$ cat config.mk
export PLATFORM = asap7
export DESIGN_NAME = regfile_port_arbiter_flat
export DESIGN_NICKNAME = d
export VERILOG_FILES = /design/src/rtl/regfile_port_arbiter_pkg.sv /design/src/rtl/regfile_port_arbiter_if.sv /design/src/rtl/regfile_port_arbiter_rr_pick8.sv /design/src/rtl/regfile_port_arbiter.sv /design/src/flat_wrapper.sv
export SDC_FILE = /design/constraint.sdc
export NUM_CORES = 1
export LEC_CHECK = 0
export BUFFER_PORTS_ARGS = -buffer_cell BUFx3_ASAP7_75t_R
export CORE_ASPECT_RATIO = 1.4
export CORE_UTILIZATION = 30
export CORNER = WC
export CTS_CLUSTER_DIAMETER = 15
export DETAILED_ROUTE_END_ITERATION = 16
export GPL_TIMING_DRIVEN = 0
export PLACE_DENSITY = 0.51
export SYNTH_ARGS = -nofsm -noshare
export SYNTH_HDL_FRONTEND = slang
export SYNTH_SLANG_ARGS = --single-unit
$ cat constraint.sdc
# times in ps, capacitances in fF
create_clock -name clk -period 1140 [get_ports clk]
set_input_delay 228 -clock clk [delete_from_list [all_inputs] [get_ports clk]]
set_output_delay 228 -clock clk [all_outputs]
set_load 10 [all_outputs]
$ cat src/rtl/regfile_port_arbiter_pkg.sv
// risc16_arb_pkg: shared sizes, state type and write-enable decode for the register-file port arbiter
package risc16_arb_pkg;
  localparam int NUM_REQ = 8;
  localparam int IDX_W = 3;
  localparam int HOLD_W = 8;
  typedef enum logic {IDLE, GRANT} arb_state_t;
  function automatic logic [NUM_REQ-1:0] dec3to8(input logic [IDX_W-1:0] idx, input logic en);
    return en ? NUM_REQ'(1) << idx : '0;
  endfunction
endpackage

$ cat src/rtl/regfile_port_arbiter_if.sv
// regfile_port_arbiter_if: request/grant bundle between requesters and the write-port arbiter
interface regfile_port_arbiter_if;
  import risc16_arb_pkg::*;
  logic [NUM_REQ-1:0] req;
  logic [IDX_W-1:0] grant_idx;
  logic grant_en;
  logic [NUM_REQ-1:0] grant;
  logic revoked;
  modport master (output req, input grant_idx, grant_en, grant, revoked);
  modport slave (input req, output grant_idx, grant_en, grant, revoked);
endinterface

$ cat src/rtl/regfile_port_arbiter_rr_pick8.sv
// rr_pick8: first set request at or after ptr, wrapping 7->0 (rotate, priority-encode, un-rotate)
module rr_pick8
  import risc16_arb_pkg::*;
(
  input  logic [NUM_REQ-1:0] i_req,
  input  logic [IDX_W-1:0]   i_ptr,
  output logic [IDX_W-1:0]   o_idx,
  output logic               o_valid
);
  logic [2*NUM_REQ-1:0] w_dbl;
  logic [NUM_REQ-1:0] w_rot;
  logic [IDX_W-1:0] w_pos;
  assign w_dbl = {i_req, i_req} >> i_ptr;
  assign w_rot = w_dbl[NUM_REQ-1:0];
  always_comb begin
    w_pos = '0;
    for (int i = NUM_REQ - 1; i >= 0; i--)
      if (w_rot[i]) w_pos = IDX_W'(i);
  end
  assign o_idx = w_pos + i_ptr;
  assign o_valid = |i_req;
endmodule

$ cat src/rtl/regfile_port_arbiter.sv
// regfile_port_arbiter: round-robin owner of the register-file write port with a hold-time limit
module regfile_port_arbiter
  import risc16_arb_pkg::*;
#(
  parameter int MAX_HOLD = 16
) (
  input logic clk,
  input logic rst,
  regfile_port_arbiter_if.slave bus
);
  arb_state_t r_state, w_state_n;
  logic [IDX_W-1:0] r_ptr, w_ptr_n, r_owner, w_owner_n, w_pick_idx;
  logic [HOLD_W-1:0] r_hold, w_hold_n;
  logic r_en, w_en_n, r_rev, w_rev_n, w_pick_valid, w_limit;
  rr_pick8 u_pick (
    .i_req  (bus.req),
    .i_ptr  (r_ptr),
    .o_idx  (w_pick_idx),
    .o_valid(w_pick_valid)
  );
  assign w_limit = (MAX_HOLD != 0) && (r_hold == HOLD_W'(MAX_HOLD));
  always_ff @(posedge clk) begin
    if (rst) begin
      r_state <= IDLE;
      r_ptr <= '0;
      r_owner <= '0;
      r_hold <= '0;
      r_en <= 1'b0;
      r_rev <= 1'b0;
    end else begin
      r_state <= w_state_n;
      r_ptr <= w_ptr_n;
      r_owner <= w_owner_n;
      r_hold <= w_hold_n;
      r_en <= w_en_n;
      r_rev <= w_rev_n;
    end
  end
  // Every ownership change passes through IDLE, leaving a gap cycle on the decoder enable
  always_comb begin
    w_state_n = r_state;
    w_ptr_n = r_ptr;
    w_owner_n = r_owner;
    w_hold_n = r_hold;
    w_en_n = r_en;
    w_rev_n = 1'b0;
    case (r_state)
      IDLE: begin
        w_en_n = w_pick_valid;
        if (w_pick_valid) begin
          w_owner_n = w_pick_idx;
          w_hold_n = HOLD_W'(1);
          w_state_n = GRANT;
        end
      end
      GRANT: begin
        if (!bus.req[r_owner] || w_limit) begin
          w_en_n = 1'b0;
          w_rev_n = bus.req[r_owner];
          w_ptr_n = r_owner + 1'b1;
          w_state_n = IDLE;
        end else begin
          w_hold_n = (r_hold == '1) ? r_hold : r_hold + 1'b1;
        end
      end
      default: w_state_n = IDLE;
    endcase
  end
  assign bus.grant_idx = r_owner;
  assign bus.grant_en = r_en;
  assign bus.revoked = r_rev;
  assign bus.grant = dec3to8(r_owner, r_en);
endmodule

$ cat src/flat_wrapper.sv
// flat-port wrapper written by rule: the top's interface ports become plain ports
module regfile_port_arbiter_flat import risc16_arb_pkg::*;
#(
  parameter int MAX_HOLD = 16
)
  (clk, rst, bus_req, bus_grant_idx, bus_grant_en, bus_grant, bus_revoked);
  regfile_port_arbiter_if bus_i ();
  input logic clk;
  input logic rst;
  input wire logic [$bits(bus_i.req)-1:0] bus_req;
  output wire logic [$bits(bus_i.grant_idx)-1:0] bus_grant_idx;
  output wire logic [$bits(bus_i.grant_en)-1:0] bus_grant_en;
  output wire logic [$bits(bus_i.grant)-1:0] bus_grant;
  output wire logic [$bits(bus_i.revoked)-1:0] bus_revoked;
  assign bus_i.req = bus_req;
  assign bus_grant_idx = bus_i.grant_idx;
  assign bus_grant_en = bus_i.grant_en;
  assign bus_grant = bus_i.grant;
  assign bus_revoked = bus_i.revoked;
  regfile_port_arbiter #(.MAX_HOLD(MAX_HOLD)) u_core (.clk(clk), .rst(rst), .bus(bus_i));
endmodule
==> qor.csv, run 1 <==
stage;metric;value;unit
route;num_vias;1922;
floorplan;dieArea;121;sq um
clock_tree;cts_setup_buffers;0;
timing;min_period_over_period;65.0;%
timing;final.min_clock_period;741;ps
clock_tree;clock_path_buffers;2;
timing;tns;0;ps
timing;rsz0062_at_grt;false;
place;dpl.hpwl;447;um
setup_path;cp_top_family;compound AO/OA/AOI/OAI gates;
synth;synthFlopType;DFFHQNx1;
clock_tree;numCtsBuffers;3;
floorplan;die_w;9.60;um
pwr;p_per_area;3770;nW/um^2
synth;syn_avg_cell_area;0.115;sq um
route;post_drt_via_cell_ratio;6.10;
synth;syn-num-nets;222;
timing;worst_pin_slew;138;ps
finish;final_cell_area;28.7;sq um
floorplan;die_h;12.6;um
route;m3WireLength;310;um
clock_tree;cts.repair.resized;0;
setup_path;startpoint;u_core.r_ptr[1]$_SDFFE_PP0P_;
clock_tree;tritoncts;built;
clock_tree;cts.sinks;17;
clock_tree;h-tree-depth;1;
worst_hold_path;whs_endpoint;u_core.r_hold[7]$_SDFFE_PP0P_;
synth;ys_seq_area_share;20.4;%
status;outcome;finished clean;
finish;fin_nets;249;
finish;layout_commonest_cell;OA211x2;
timing;fin_worst_skew;6.27;ps
route;ant_nets;0;
timing;slew_headroom;56.8;%
setup_path;critPathBufInv;3;
flow_run;maxCapViolations;0;
clock_tree;clock_latency;66;ps
pwr;p_leak;0.346;uW
setup_path;crit_type;register to register;
grt;overflow;0;
synth;syn-cell-area;24.2;sq um
grt;grt_pass1_wl;845;um
grt;grt_max_degree;11;
setup_path;crit_path_end_kind;register;
place;gp_congestion;0.602;
synth;synthTopCellsByArea;DFFHQNx1, OA211x2, OA21x2, NAND2x1, BUFx2;
place;portBuffers;22;
floorplan;rows;39;
timing;fmax;1350;MHz
timing;slew_violations;0;
synth;synth-seq-cells;17;
route;drt_wl_total;538;um
place;place_inst;311;
clock_tree;ctsHoldBuffers;0;
finish;final_cell_mix;OA211x2, INVx1, BUFx3;
finish;drive_gt1_share;45.1;%
setup_path;critPathRequiredTime;1212;ps
timing;finalHoldViolCount;0;
route;drtPass1Iterations;4;
worst_hold_path;hp-start;u_core.r_hold[7]$_SDFFE_PP0P_;
grt;grtUsageTotal;5.50;%
setup_path;slowest_delay;107;ps
setup_path;r2r-start;u_core.r_ptr[1]$_SDFFE_PP0P_;
timing;setup_viol;0;
route;wl_m2;196;um
route;detail_route.wl_per_cell;1.71;um
setup_path;critPathSlowestCell;DFFHQNx1;
pwr;peakVddDrop;0.634;mV
setup_path;rr_endpoint;u_core.bus.grant_idx[2]$_SDFFE_PP0P_;
worst_hold_path;hp-class;register to register;
finish;area_growth;18.5;%
setup_path;worstPathCellList;BUFx2 -> BUFx2 -> OA211x2 -> OR3x1 -> OA211x2 -> AO211x2 -> NAND2x1 -> NAND3x1 -> FAx1 -> XNOR2x2 -> OR4x1 -> OA211x2 -> BUFx2;
setup_path;setup.worst_path.start_class;register;
synth;netlist_instances;211;
synth;async_reset_ff_share;0;%
floorplan;start_util;30.5;%
route;m4_length;14;um
setup_path;r2r_cells;13;
synth;yosys_warnings;1;
finish;n_antenna_cell;0;
finish;final_cells;315;
synth;yosysTopAreaCell;DFFHQNx1;
floorplan;ios;23;
worst_hold_path;hold_depth;1;
clock_tree;root_buffer;BUFx2;
route;drcViolationCount;0;
setup_path;rrSetupSlack;399;ps
route;drt_iter0_markers;47;
grt;grt_pass1_vias;1803;
floorplan;core-area;79.6;sq um
synth;synth_cell_types;33;
setup_path;critPathMaxFanout;10;
synth;yosysTopAreaCellShare;20.4;%
clock_tree;cts.clk_slew.worst_paths;48;ps
place;placed_cell_area;28.4;sq um
setup_path;crit_arrival;813;ps
## report_power, final
group / total (uW) / switching (uW) / internal, uW
Sequential: 21.0 / 2.49 / 18.5
Clock: 7.07 / 4.29 / 2.78
Combinational: 80.3 / 43.4 / 36.6
Total: 108 / 50.2 / 57.9
## per-stage QoR
stage / hold WS, ps / setup WS, ps / power, uW / utilization, %
final: 85.1 / 399 / 108 / 36.1
after detailed placement: 86.0 / 340 / 102 / 35.7
after global placement: 85.6 / 341 / 102 / 35.7
after floorplan: 80.9 / 393 / 91.0 / -
after CTS: 85.9 / 394 / 109 / 36.1
after global routing: 89.3 / 379 / 113 / 36.1
## routing by layer
layer | global-route usage, % | part of all wire [%]
M7 | 0 | 0
M6 | 0 | 0
M5 | 1.70 | 3.2
M4 | 0.799 | 2.6
M3 | 13.1 | 58
M2 | 10.7 | 36
## cells in the mapped netlist (3+ instances only)
| master | count |
|---|---|
| OA211x2 | 27 |
| INVx1 | 23 |
| NAND2x1 | 18 |
| BUFx2 | 17 |
| DFFHQNx1 | 17 |
| OA21x2 | 16 |
| OAI21x1 | 10 |
| NOR2x1 | 9 |
| OR3x1 | 9 |
| OR4x1 | 9 |
| AND3x1 | 7 |
| AND4x1 | 7 |
| AO21x1 | 6 |
| AOI211x1 | 4 |
| AND2x2 | 3 |
| AOI21x1 | 3 |
| NAND3x1 | 3 |
| OR2x2 | 3 |
## cells by family after synthesis
| kind of cell | synth area share, % |
|---|---|
| AND/OR/NAND/NOR | 29.4 |
| AO/OA/AOI/OAI | 35.1 |
| buffers and inverters | 12.3 |
| flip-flops | 20.4 |
| XOR/XNOR | 1.98 |
| adder cells (fa/ha/maj) | 0.842 |
## sequential cells by signal (all words and copies together) (netlist names)
name                  cells
u_core.bus.grant_en       1
u_core.bus.revoked        1
u_core.bus.grant_idx      3
u_core.r_ptr              3
u_core.r_hold             8
u_core.r_state            1
## layout make-up
class | count | area (sq um)
Clock buffer | 4 | 0.292
Fill cell | 445 | 50.9
Multi-Input combinational cell | 149 | 16.3
Timing Repair Buffer | 22 | 1.92
Inverter | 24 | 1.06
Buffer | 21 | 1.91
Sequential cell | 17 | 4.96
Tap cell | 78 | 2.27
## how the worst max path moves through the flow
stage               slack (ps)  cells after the start                              endpoint
global route               379                     13  u_core.bus.grant_idx[2]$_SDFFE_PP0P_
floorplan                  393                     12  u_core.bus.grant_idx[2]$_SDFFE_PP0P_
finish                     399                     13  u_core.bus.grant_idx[2]$_SDFFE_PP0P_
CTS                        394                     13  u_core.bus.grant_idx[2]$_SDFFE_PP0P_
detailed placement         340                     13  u_core.bus.grant_idx[2]$_SDFFE_PP0P_
global placement           341                     13  u_core.bus.grant_idx[2]$_SDFFE_PP0P_
Note: power is estimated with default switching activity, not from simulation.
==> run 2, diff against run 1 <==
--- a/config.mk
+++ b/config.mk
@@ -5,6 +5,7 @@
 export SDC_FILE = /design/constraint.sdc
 export NUM_CORES = 1
 export LEC_CHECK = 0
+export ABC_AREA = 1
 export BUFFER_PORTS_ARGS = -buffer_cell BUFx3_ASAP7_75t_R
 export CORE_ASPECT_RATIO = 1.4
 export CORE_UTILIZATION = 30
@@ -12,7 +13,7 @@
 export CTS_CLUSTER_DIAMETER = 15
 export DETAILED_ROUTE_END_ITERATION = 16
 export GPL_TIMING_DRIVEN = 0
-export PLACE_DENSITY = 0.51
+export PLACE_DENSITY = 0.52
 export SYNTH_ARGS = -nofsm -noshare
 export SYNTH_HDL_FRONTEND = slang
 export SYNTH_SLANG_ARGS = --single-unit
==> constraint.sdc (replaced) <==
# times in ps, capacitances in fF
create_clock -name clk -period 646 [get_ports clk]
set_input_delay 129.2 -clock clk [delete_from_list [all_inputs] [get_ports clk]]
set_output_delay 129.2 -clock clk [all_outputs]
set_load 10 [all_outputs]
==> run 2 against run 1 <==
Net effect:
- total power increased by 83%
- sequential power increased by 92%
- synthesized area is 0.18% lower
- synthesized cell count rose by 6.6%
- global-route usage decreased by 0.61 points
- final area fell by 0.15%
- combinational power increased by 82%
- non-clock buffer count down 12
- critical endpoint is now u_core.bus.grant_idx[1]$_SDFFE_PP0P_
- largest cell class unchanged
- highest routed layer unchanged
==> qor.csv, run 2 <==
stage;metric;value;unit;change
grt;grt_pass1_wl;772;um;was 845 um
pwr;p_leak;0.334;uW;was 0.346 uW
synth;synth-seq-cells;17;;unchanged
synth;syn_avg_cell_area;0.108;sq um;was 0.115 sq um
setup_path;critPathMaxFanout;10;;unchanged
timing;min_period_over_period;93.6;%;was 65.0%
timing;worst_pin_slew;167;ps;was 138 ps
grt;grt_max_degree;11;;unchanged
synth;synthTopCellsByCount;NAND2x1, INVx1, AOI21x1;;was OA211x2, INVx1, NAND2x1
finish;drive_gt1_share;28.7;%;was 45.1%
pwr;p_per_area;6930;nW/um^2;was 3770 nW/um^2
status;outcome;finished clean;;unchanged
synth;synth_xor_area_share;3.98;%;was 1.98%
timing;whs;77.1;ps;was 85.1 ps
synth;synth_compound_area_share;30.0;%;was 35.1%
place;portBuffers;22;;unchanged
timing;rsz0062_at_grt;false;;unchanged
pwr;peakVddDrop;1.17;mV;was 0.634 mV
finish;largest-register;u_core.r_hold;;unchanged
synth;syn-cell-area;24.2;sq um;about the same
synth;yosysTopAreaCellShare;20.5;%;was 20.4%
route;num_vias;1736;;was 1922
synth;yosysTopAreaCell;DFFHQNx1;;unchanged
place;gp_congestion;0.530;;was 0.602
finish;area_growth;18.6;%;was 18.5%
synth;synth_cell_types;25;;was 33
setup_path;crit_type;register to register;;unchanged
place;dpl.hpwl;392;um;was 447 um
floorplan;die_w;9.59;um;was 9.60 um
synth;async_reset_ff_share;0;%;unchanged
pwr;power;199;uW;was 108 uW
floorplan;die_h;12.6;um;about the same
synth;yosys_warnings;1;;unchanged
clock_tree;cts.sinks;17;;unchanged
floorplan;core-area;79.6;sq um;unchanged
route;drt_wl_total;450;um;was 538 um
finish;fin_nets;263;;was 249
synth;synthSimpleGateAreaFrac;35.2;%;was 29.4%
setup_path;critPathRequiredTime;693;ps;was 1212 ps
finish;largest_reg_flops;8;;unchanged
clock_tree;root_buffer;BUFx2;;unchanged
timing;fin_worst_skew;5.07;ps;was 6.27 ps
clock_tree;tritoncts;built;;unchanged
floorplan;ios;23;;unchanged
route;post_drt_via_cell_ratio;5.28;;was 6.10
grt;overflow;0;;unchanged
clock_tree;clock_latency;65;ps;was 66 ps
synth;synth_comb_area_leader;simple AND/OR/NAND/NOR gates;;was compound AO/OA/AOI/OAI gates
route;m4_length;19;um;was 14 um
synth;syn-num-nets;236;;was 222
synth;netlist_instances;225;;was 211
route;drcViolationCount;0;;unchanged
timing;slew_headroom;47.8;%;was 56.8%
floorplan;rows;39;;unchanged
finish;layout_commonest_cell;NAND2x1;;was OA211x2
route;drtPass1Iterations;3;;was 4
finish;final_cell_mix;NAND2x1, INVx1, BUFx3;;was OA211x2, INVx1, BUFx3
route;m3WireLength;256;um;was 310 um
floorplan;start_util;30.4;%;was 30.5%
finish;n_antenna_cell;0;;unchanged
clock_tree;cts_setup_buffers;0;;unchanged
clock_tree;ctsHoldBuffers;0;;unchanged
grt;grt_pass1_vias;1772;;was 1803
timing;final.min_clock_period;605;ps;was 741 ps
finish;fillers;434;;was 445
route;drt_iter0_markers;39;;was 47
clock_tree;cts.clk_slew.worst_paths;46;ps;was 48 ps
grt;grtUsageTotal;4.89;%;was 5.50%
timing;setup_viol;0;;unchanged
route;detail_route.wl_per_cell;1.37;um;was 1.71 um
timing;finalHoldViolCount;0;;unchanged
route;wl_m2;161;um;was 196 um
timing;tns;0;ps;unchanged
timing;fmax;1650;MHz;was 1350 MHz
clock_tree;h-tree-depth;1;;unchanged
setup_path;setup.worst_path.start_class;register;;unchanged
synth;ys_seq_area_share;20.5;%;was 20.4%
clock_tree;clock_path_buffers;2;;unchanged
finish;final_cells;329;;was 315
synth;yosysMostFrequentCell;NAND2x1;;was OA211x2
clock_tree;cts.repair.resized;0;;unchanged
place;place_inst;325;;was 311
clock_tree;numCtsBuffers;3;;unchanged
synth;synthFlopType;DFFHQNx1;;unchanged
route;ant_nets;0;;unchanged
worst_hold_path;hp-class;register to register;;unchanged
floorplan;dieArea;121;sq um;about the same
setup_path;crit_path_end_kind;register;;unchanged
synth;synthAdderAreaFrac;0.843;%;was 0.842%
synth;synthTopCellsByArea;DFFHQNx1, NAND2x1, AOI21x1, OAI21x1, NOR2x1;;was DFFHQNx1, OA211x2, OA21x2, NAND2x1, BUFx2
timing;slew_violations;0;;unchanged
setup_path;crit_arrival;651;ps;was 813 ps
flow_run;maxCapViolations;0;;unchanged
## run 2: final cells by class
type,count,area (sq um),share of cell area [%]
plain buffers,9,0.773,2.69
clock buffers,4,0.292,1.02
inverters,31,1.52,5.28
multi-input cells,168,17.0,59.1
flip-flops and latches,17,4.96,17.3
well taps,78,2.27,7.93
repair buffers,22,1.92,6.71
## run 2: report_power, final
| group | switching, uW | total (uW) | internal (uW) | leakage [uW] |
|---|---|---|---|---|
| sequential | 6.29 | 40.3 | 34.0 | 0.0458 |
| clock | 7.57 | 12.5 | 4.91 | 0.00377 |
| combinational | 88.2 | 146 | 57.7 | 0.285 |
## run 2: cell families after synthesis
kind of cell	after synthesis
xor gates and xnor gates	6
adders and majority gates	1
and+or+nand+nor	94
DFF	17
buffers and inverters	40
AOI/OAI and AO/OA	67
## run 2: through the flow
step / utilization, % / area [sq um] / setup WS, ps
2_1_floorplan: - / 24.2 / 81.2
3_3_place_gp: 35.7 / 28.4 / 39.3
3_5_place_dp: 35.7 / 28.4 / 35.4
4_1_cts: 36.0 / 28.7 / 30.3
5_1_grt: 36.0 / 28.7 / 6.66
6_report: 36.0 / 28.7 / 41.5
## run 2: path summary, 6_finish.rpt
check	start	to	slack, ps	cells past startpoint
worst max register to register	u_core.r_ptr[0]$_SDFFE_PP0P_	u_core.bus.grant_idx[1]$_SDFFE_PP0P_	41	14
worst min-delay path	u_core.r_hold[7]$_SDFFE_PP0P_	u_core.r_hold[7]$_SDFFE_PP0P_	77	1
worst min register to register	u_core.r_hold[7]$_SDFFE_PP0P_	u_core.r_hold[7]$_SDFFE_PP0P_	77	1
worst max-delay path	u_core.r_ptr[0]$_SDFFE_PP0P_	u_core.bus.grant_idx[1]$_SDFFE_PP0P_	41	14
## run 2: worst max-delay path, stage by stage (launching register included)
cell      delay, ps
DFFHQNx1         84
BUFx3            44
BUFx3            49
AND2x2           45
OAI21x1          26
AOI21x1          20
NOR2x1           37
OAI21x1          25
AOI21x1          22
OAI21x1          18
NAND2x1          30
OR2x2            40
FAx1             67
OA21x2           46
OA21x2           31
## run 2: layer usage
| layer | GRT usage [%] | part of all wire (%) | vias up |
|---|---|---|---|
| M4 | 1.18 | 4.2 | 18 |
| M5 | 1.19 | 2.7 | 0 |
| M3 | 11.0 | 57 | 43 |
| M7 | 0 | 0 | - |
| M1 | - | - | 777 |
| M6 | 0 | 0 | 0 |
| M2 | 10.1 | 36 | 898 |
==> run 3, diff against run 2 <==
--- a/config.mk
+++ b/config.mk
@@ -7,13 +7,15 @@
 export LEC_CHECK = 0
 export ABC_AREA = 1
 export BUFFER_PORTS_ARGS = -buffer_cell BUFx3_ASAP7_75t_R
+export CELL_PAD_IN_SITES_DETAIL_PLACEMENT = 1
+export CELL_PAD_IN_SITES_GLOBAL_PLACEMENT = 2
 export CORE_ASPECT_RATIO = 1.4
 export CORE_UTILIZATION = 30
 export CORNER = WC
 export CTS_CLUSTER_DIAMETER = 15
 export DETAILED_ROUTE_END_ITERATION = 16
 export GPL_TIMING_DRIVEN = 0
-export PLACE_DENSITY = 0.52
+export PLACE_DENSITY = 0.75
 export SYNTH_ARGS = -nofsm -noshare
 export SYNTH_HDL_FRONTEND = slang
 export SYNTH_SLANG_ARGS = --single-unit
==> run 3 against run 2 <==
Net effect:
- setup slack better by 1.2 ps
- critical path depth stayed put
- utilization is 0.16 points higher
- non-clock buffer count stayed put
- flip-flop and latch count stayed put
- cell count stayed put
- largest cell class unchanged
- largest power group unchanged
==> qor.csv, run 3 (synthesized netlist as in run 2, its figures left out) <==
stage;metric;value;unit;change
status;outcome;finished clean;;unchanged
timing;layout_setup_ws;42.6;ps;was 41.5 ps
finish;final_cell_mix;NAND2x1, INVx1, BUFx3;;unchanged
timing;finalHoldViolCount;0;;unchanged
route;drcViolationCount;0;;unchanged
timing;fin_worst_skew;7.60;ps;was 5.07 ps
pwr;p_leak;0.337;uW;was 0.334 uW
pwr;peakVddDrop;0.959;mV;was 1.17 mV
setup_path;crit_path_end_kind;register;;unchanged
clock_tree;numCtsBuffers;3;;unchanged
finish;n_antenna_cell;0;;unchanged
setup_path;worstPathCellList;BUFx3 -> BUFx3 -> AND2x2 -> OAI21x1 -> AOI21x1 -> NOR2x1 -> OAI21x1 -> AOI21x1 -> OAI21x1 -> NAND2x1 -> OR2x2 -> FAx1 -> OA21x2 -> OA21x2;;unchanged
setup_path;crit_type;register to register;;unchanged
setup_path;setup.worst_path.start_class;register;;unchanged
pwr;p_switching;102;uW;about the same
route;detail_route.wl_per_cell;1.44;um;was 1.37 um
floorplan;die_w;9.59;um;unchanged
clock_tree;root_buffer;BUFx2;;unchanged
grt;grtUsageTotal;5.22;%;was 4.89%
timing;final.min_clock_period;603;ps;was 605 ps
pwr;clkPwrFrac;8.1;%;was 6.3%
pwr;power.internal;100;uW;was 96.6 uW
route;drt_iter0_markers;12;;was 39
route;drtPass1Iterations;2;;was 3
timing;rsz0062_at_grt;false;;unchanged
route;drt_wl_total;475;um;was 450 um
setup_path;crit_arrival;649;ps;was 651 ps
floorplan;die_h;12.6;um;unchanged
finish;fin_nets;263;;unchanged
place;dpl.hpwl;417;um;was 392 um
timing;slew_headroom;45.9;%;was 47.8%
place;placed_cell_area;28.4;sq um;unchanged
route;num_vias;1765;;was 1736
pwr;power_frac_seq;19.9;%;was 20.3%
floorplan;dieArea;121;sq um;unchanged
pwr;swShare;50.3;%;was 51.3%
finish;area_growth;19.1;%;was 18.6%
place;gp_congestion;0.528;;was 0.530
finish;largest_reg_flops;8;;unchanged
grt;grt_pass1_vias;1846;;was 1772
place;portBuffers;22;;unchanged
timing;whs;76.9;ps;was 77.1 ps
route;ant_nets;0;;unchanged
clock_tree;clock_latency;67;ps;was 65 ps
timing;min_period_over_period;93.4;%;was 93.6%
timing;setup_viol;0;;unchanged
setup_path;crit_top_cell;OAI21x1;;unchanged
clock_tree;cts_setup_buffers;0;;unchanged
flow_run;maxCapViolations;0;;unchanged
timing;tns;0;ps;unchanged
clock_tree;cts.sinks;17;;unchanged
clock_tree;clock_path_buffers;2;;unchanged
floorplan;start_util;30.4;%;unchanged
clock_tree;tritoncts;built;;unchanged
place;place_inst;325;;unchanged
pwr;p_per_area;7040;nW/um^2;was 6930 nW/um^2
setup_path;critPathSlowestCell;DFFHQNx1;;unchanged
floorplan;core-area;79.6;sq um;unchanged
place;place_ws;39.6;ps;was 35.4 ps
clock_tree;ctsHoldBuffers;0;;unchanged
finish;final_cells;329;;unchanged
clock_tree;h-tree-depth;1;;unchanged
finish;fillers;528;;was 434
timing;slew_violations;0;;unchanged
grt;grt_pass1_wl;816;um;was 772 um
pwr;power_frac_comb;72.0;%;was 73.5%
finish;final_cell_area;28.8;sq um;was 28.7 sq um
clock_tree;cts.repair.resized;0;;unchanged
setup_path;slowest_delay;85;ps;was 84 ps
timing;fmax;1660;MHz;was 1650 MHz
finish;drive_gt1_share;28.7;%;unchanged
setup_path;critPathMaxFanout;10;;unchanged
grt;grt_max_degree;11;;unchanged
worst_hold_path;hp-class;register to register;;unchanged
floorplan;rows;39;;unchanged
route;post_drt_via_cell_ratio;5.36;;was 5.28
timing;worst_pin_slew;173;ps;was 167 ps
clock_tree;cts.clk_slew.worst_paths;50;ps;was 46 ps
finish;largest-register;u_core.r_hold;;unchanged
finish;layout_commonest_cell;NAND2x1;;unchanged
grt;overflow;0;;unchanged
setup_path;critPathRequiredTime;691;ps;was 693 ps
floorplan;ios;23;;unchanged
## run 3: cell types whose count changed in the layout (fill, tap and decap cells not counted)
cell	change
BUFx2	-1
BUFx10	+1
## run 3: final cells by class
cell class	instances	area, sq um	share of cell area [%]
multi-input cells	168	17.0	58.8
inverters	31	1.52	5.26
plain buffers	9	0.773	2.68
flip-flops and latches	17	4.96	17.2
well taps	78	2.27	7.89
repair buffers	22	1.92	6.68
clock buffers	4	0.423	1.47
## run 3: path summary, 6_finish.rpt
path	start	endpoint	slack [ps]	cells after the start
setup / recovery	u_core.r_ptr[0]$_SDFFE_PP0P_	u_core.bus.grant_idx[1]$_SDFFE_PP0P_	43	14
hold / removal	u_core.r_hold[7]$_SDFFE_PP0P_	u_core.r_hold[7]$_SDFFE_PP0P_	77	1
setup reg to reg	u_core.r_ptr[0]$_SDFFE_PP0P_	u_core.bus.grant_idx[1]$_SDFFE_PP0P_	43	14
hold reg to reg	u_core.r_hold[7]$_SDFFE_PP0P_	u_core.r_hold[7]$_SDFFE_PP0P_	77	1
## run 3: power groups by stage
stage	sequential (uW)	clock, uW	combinational (uW)
final	40.3	16.5	146
after global routing	40.8	17.5	155
after CTS	40.4	16.9	148
after detailed placement	41.5	0	148
after global placement	41.5	0	148
after floorplan	40.9	0	128
## run 3: stage by stage
step	util, %	total power, uW
CTS	36.2	206
global route	36.2	213
detailed placement	35.7	190
finish	36.2	203
floorplan	-	169
global placement	35.7	189
## run 3: per-layer routing
metal  vias up  global-route usage [%]  wire length (um)
M1         777                       -                 -
M2         942                    10.2               170
M3          28                    12.3               280
M4          18                   0.730                10
M5           0                    1.63                14
M6           0                       0                 0
M7           -                       0                 0
## run 3: critical path, delay by kind of cell, from the launching register on
family,cells,cell delay [ps]
compound gates,7,188
simple gates,4,150
buf+inv,2,93
flops,1,85
fa+ha+maj,1,63
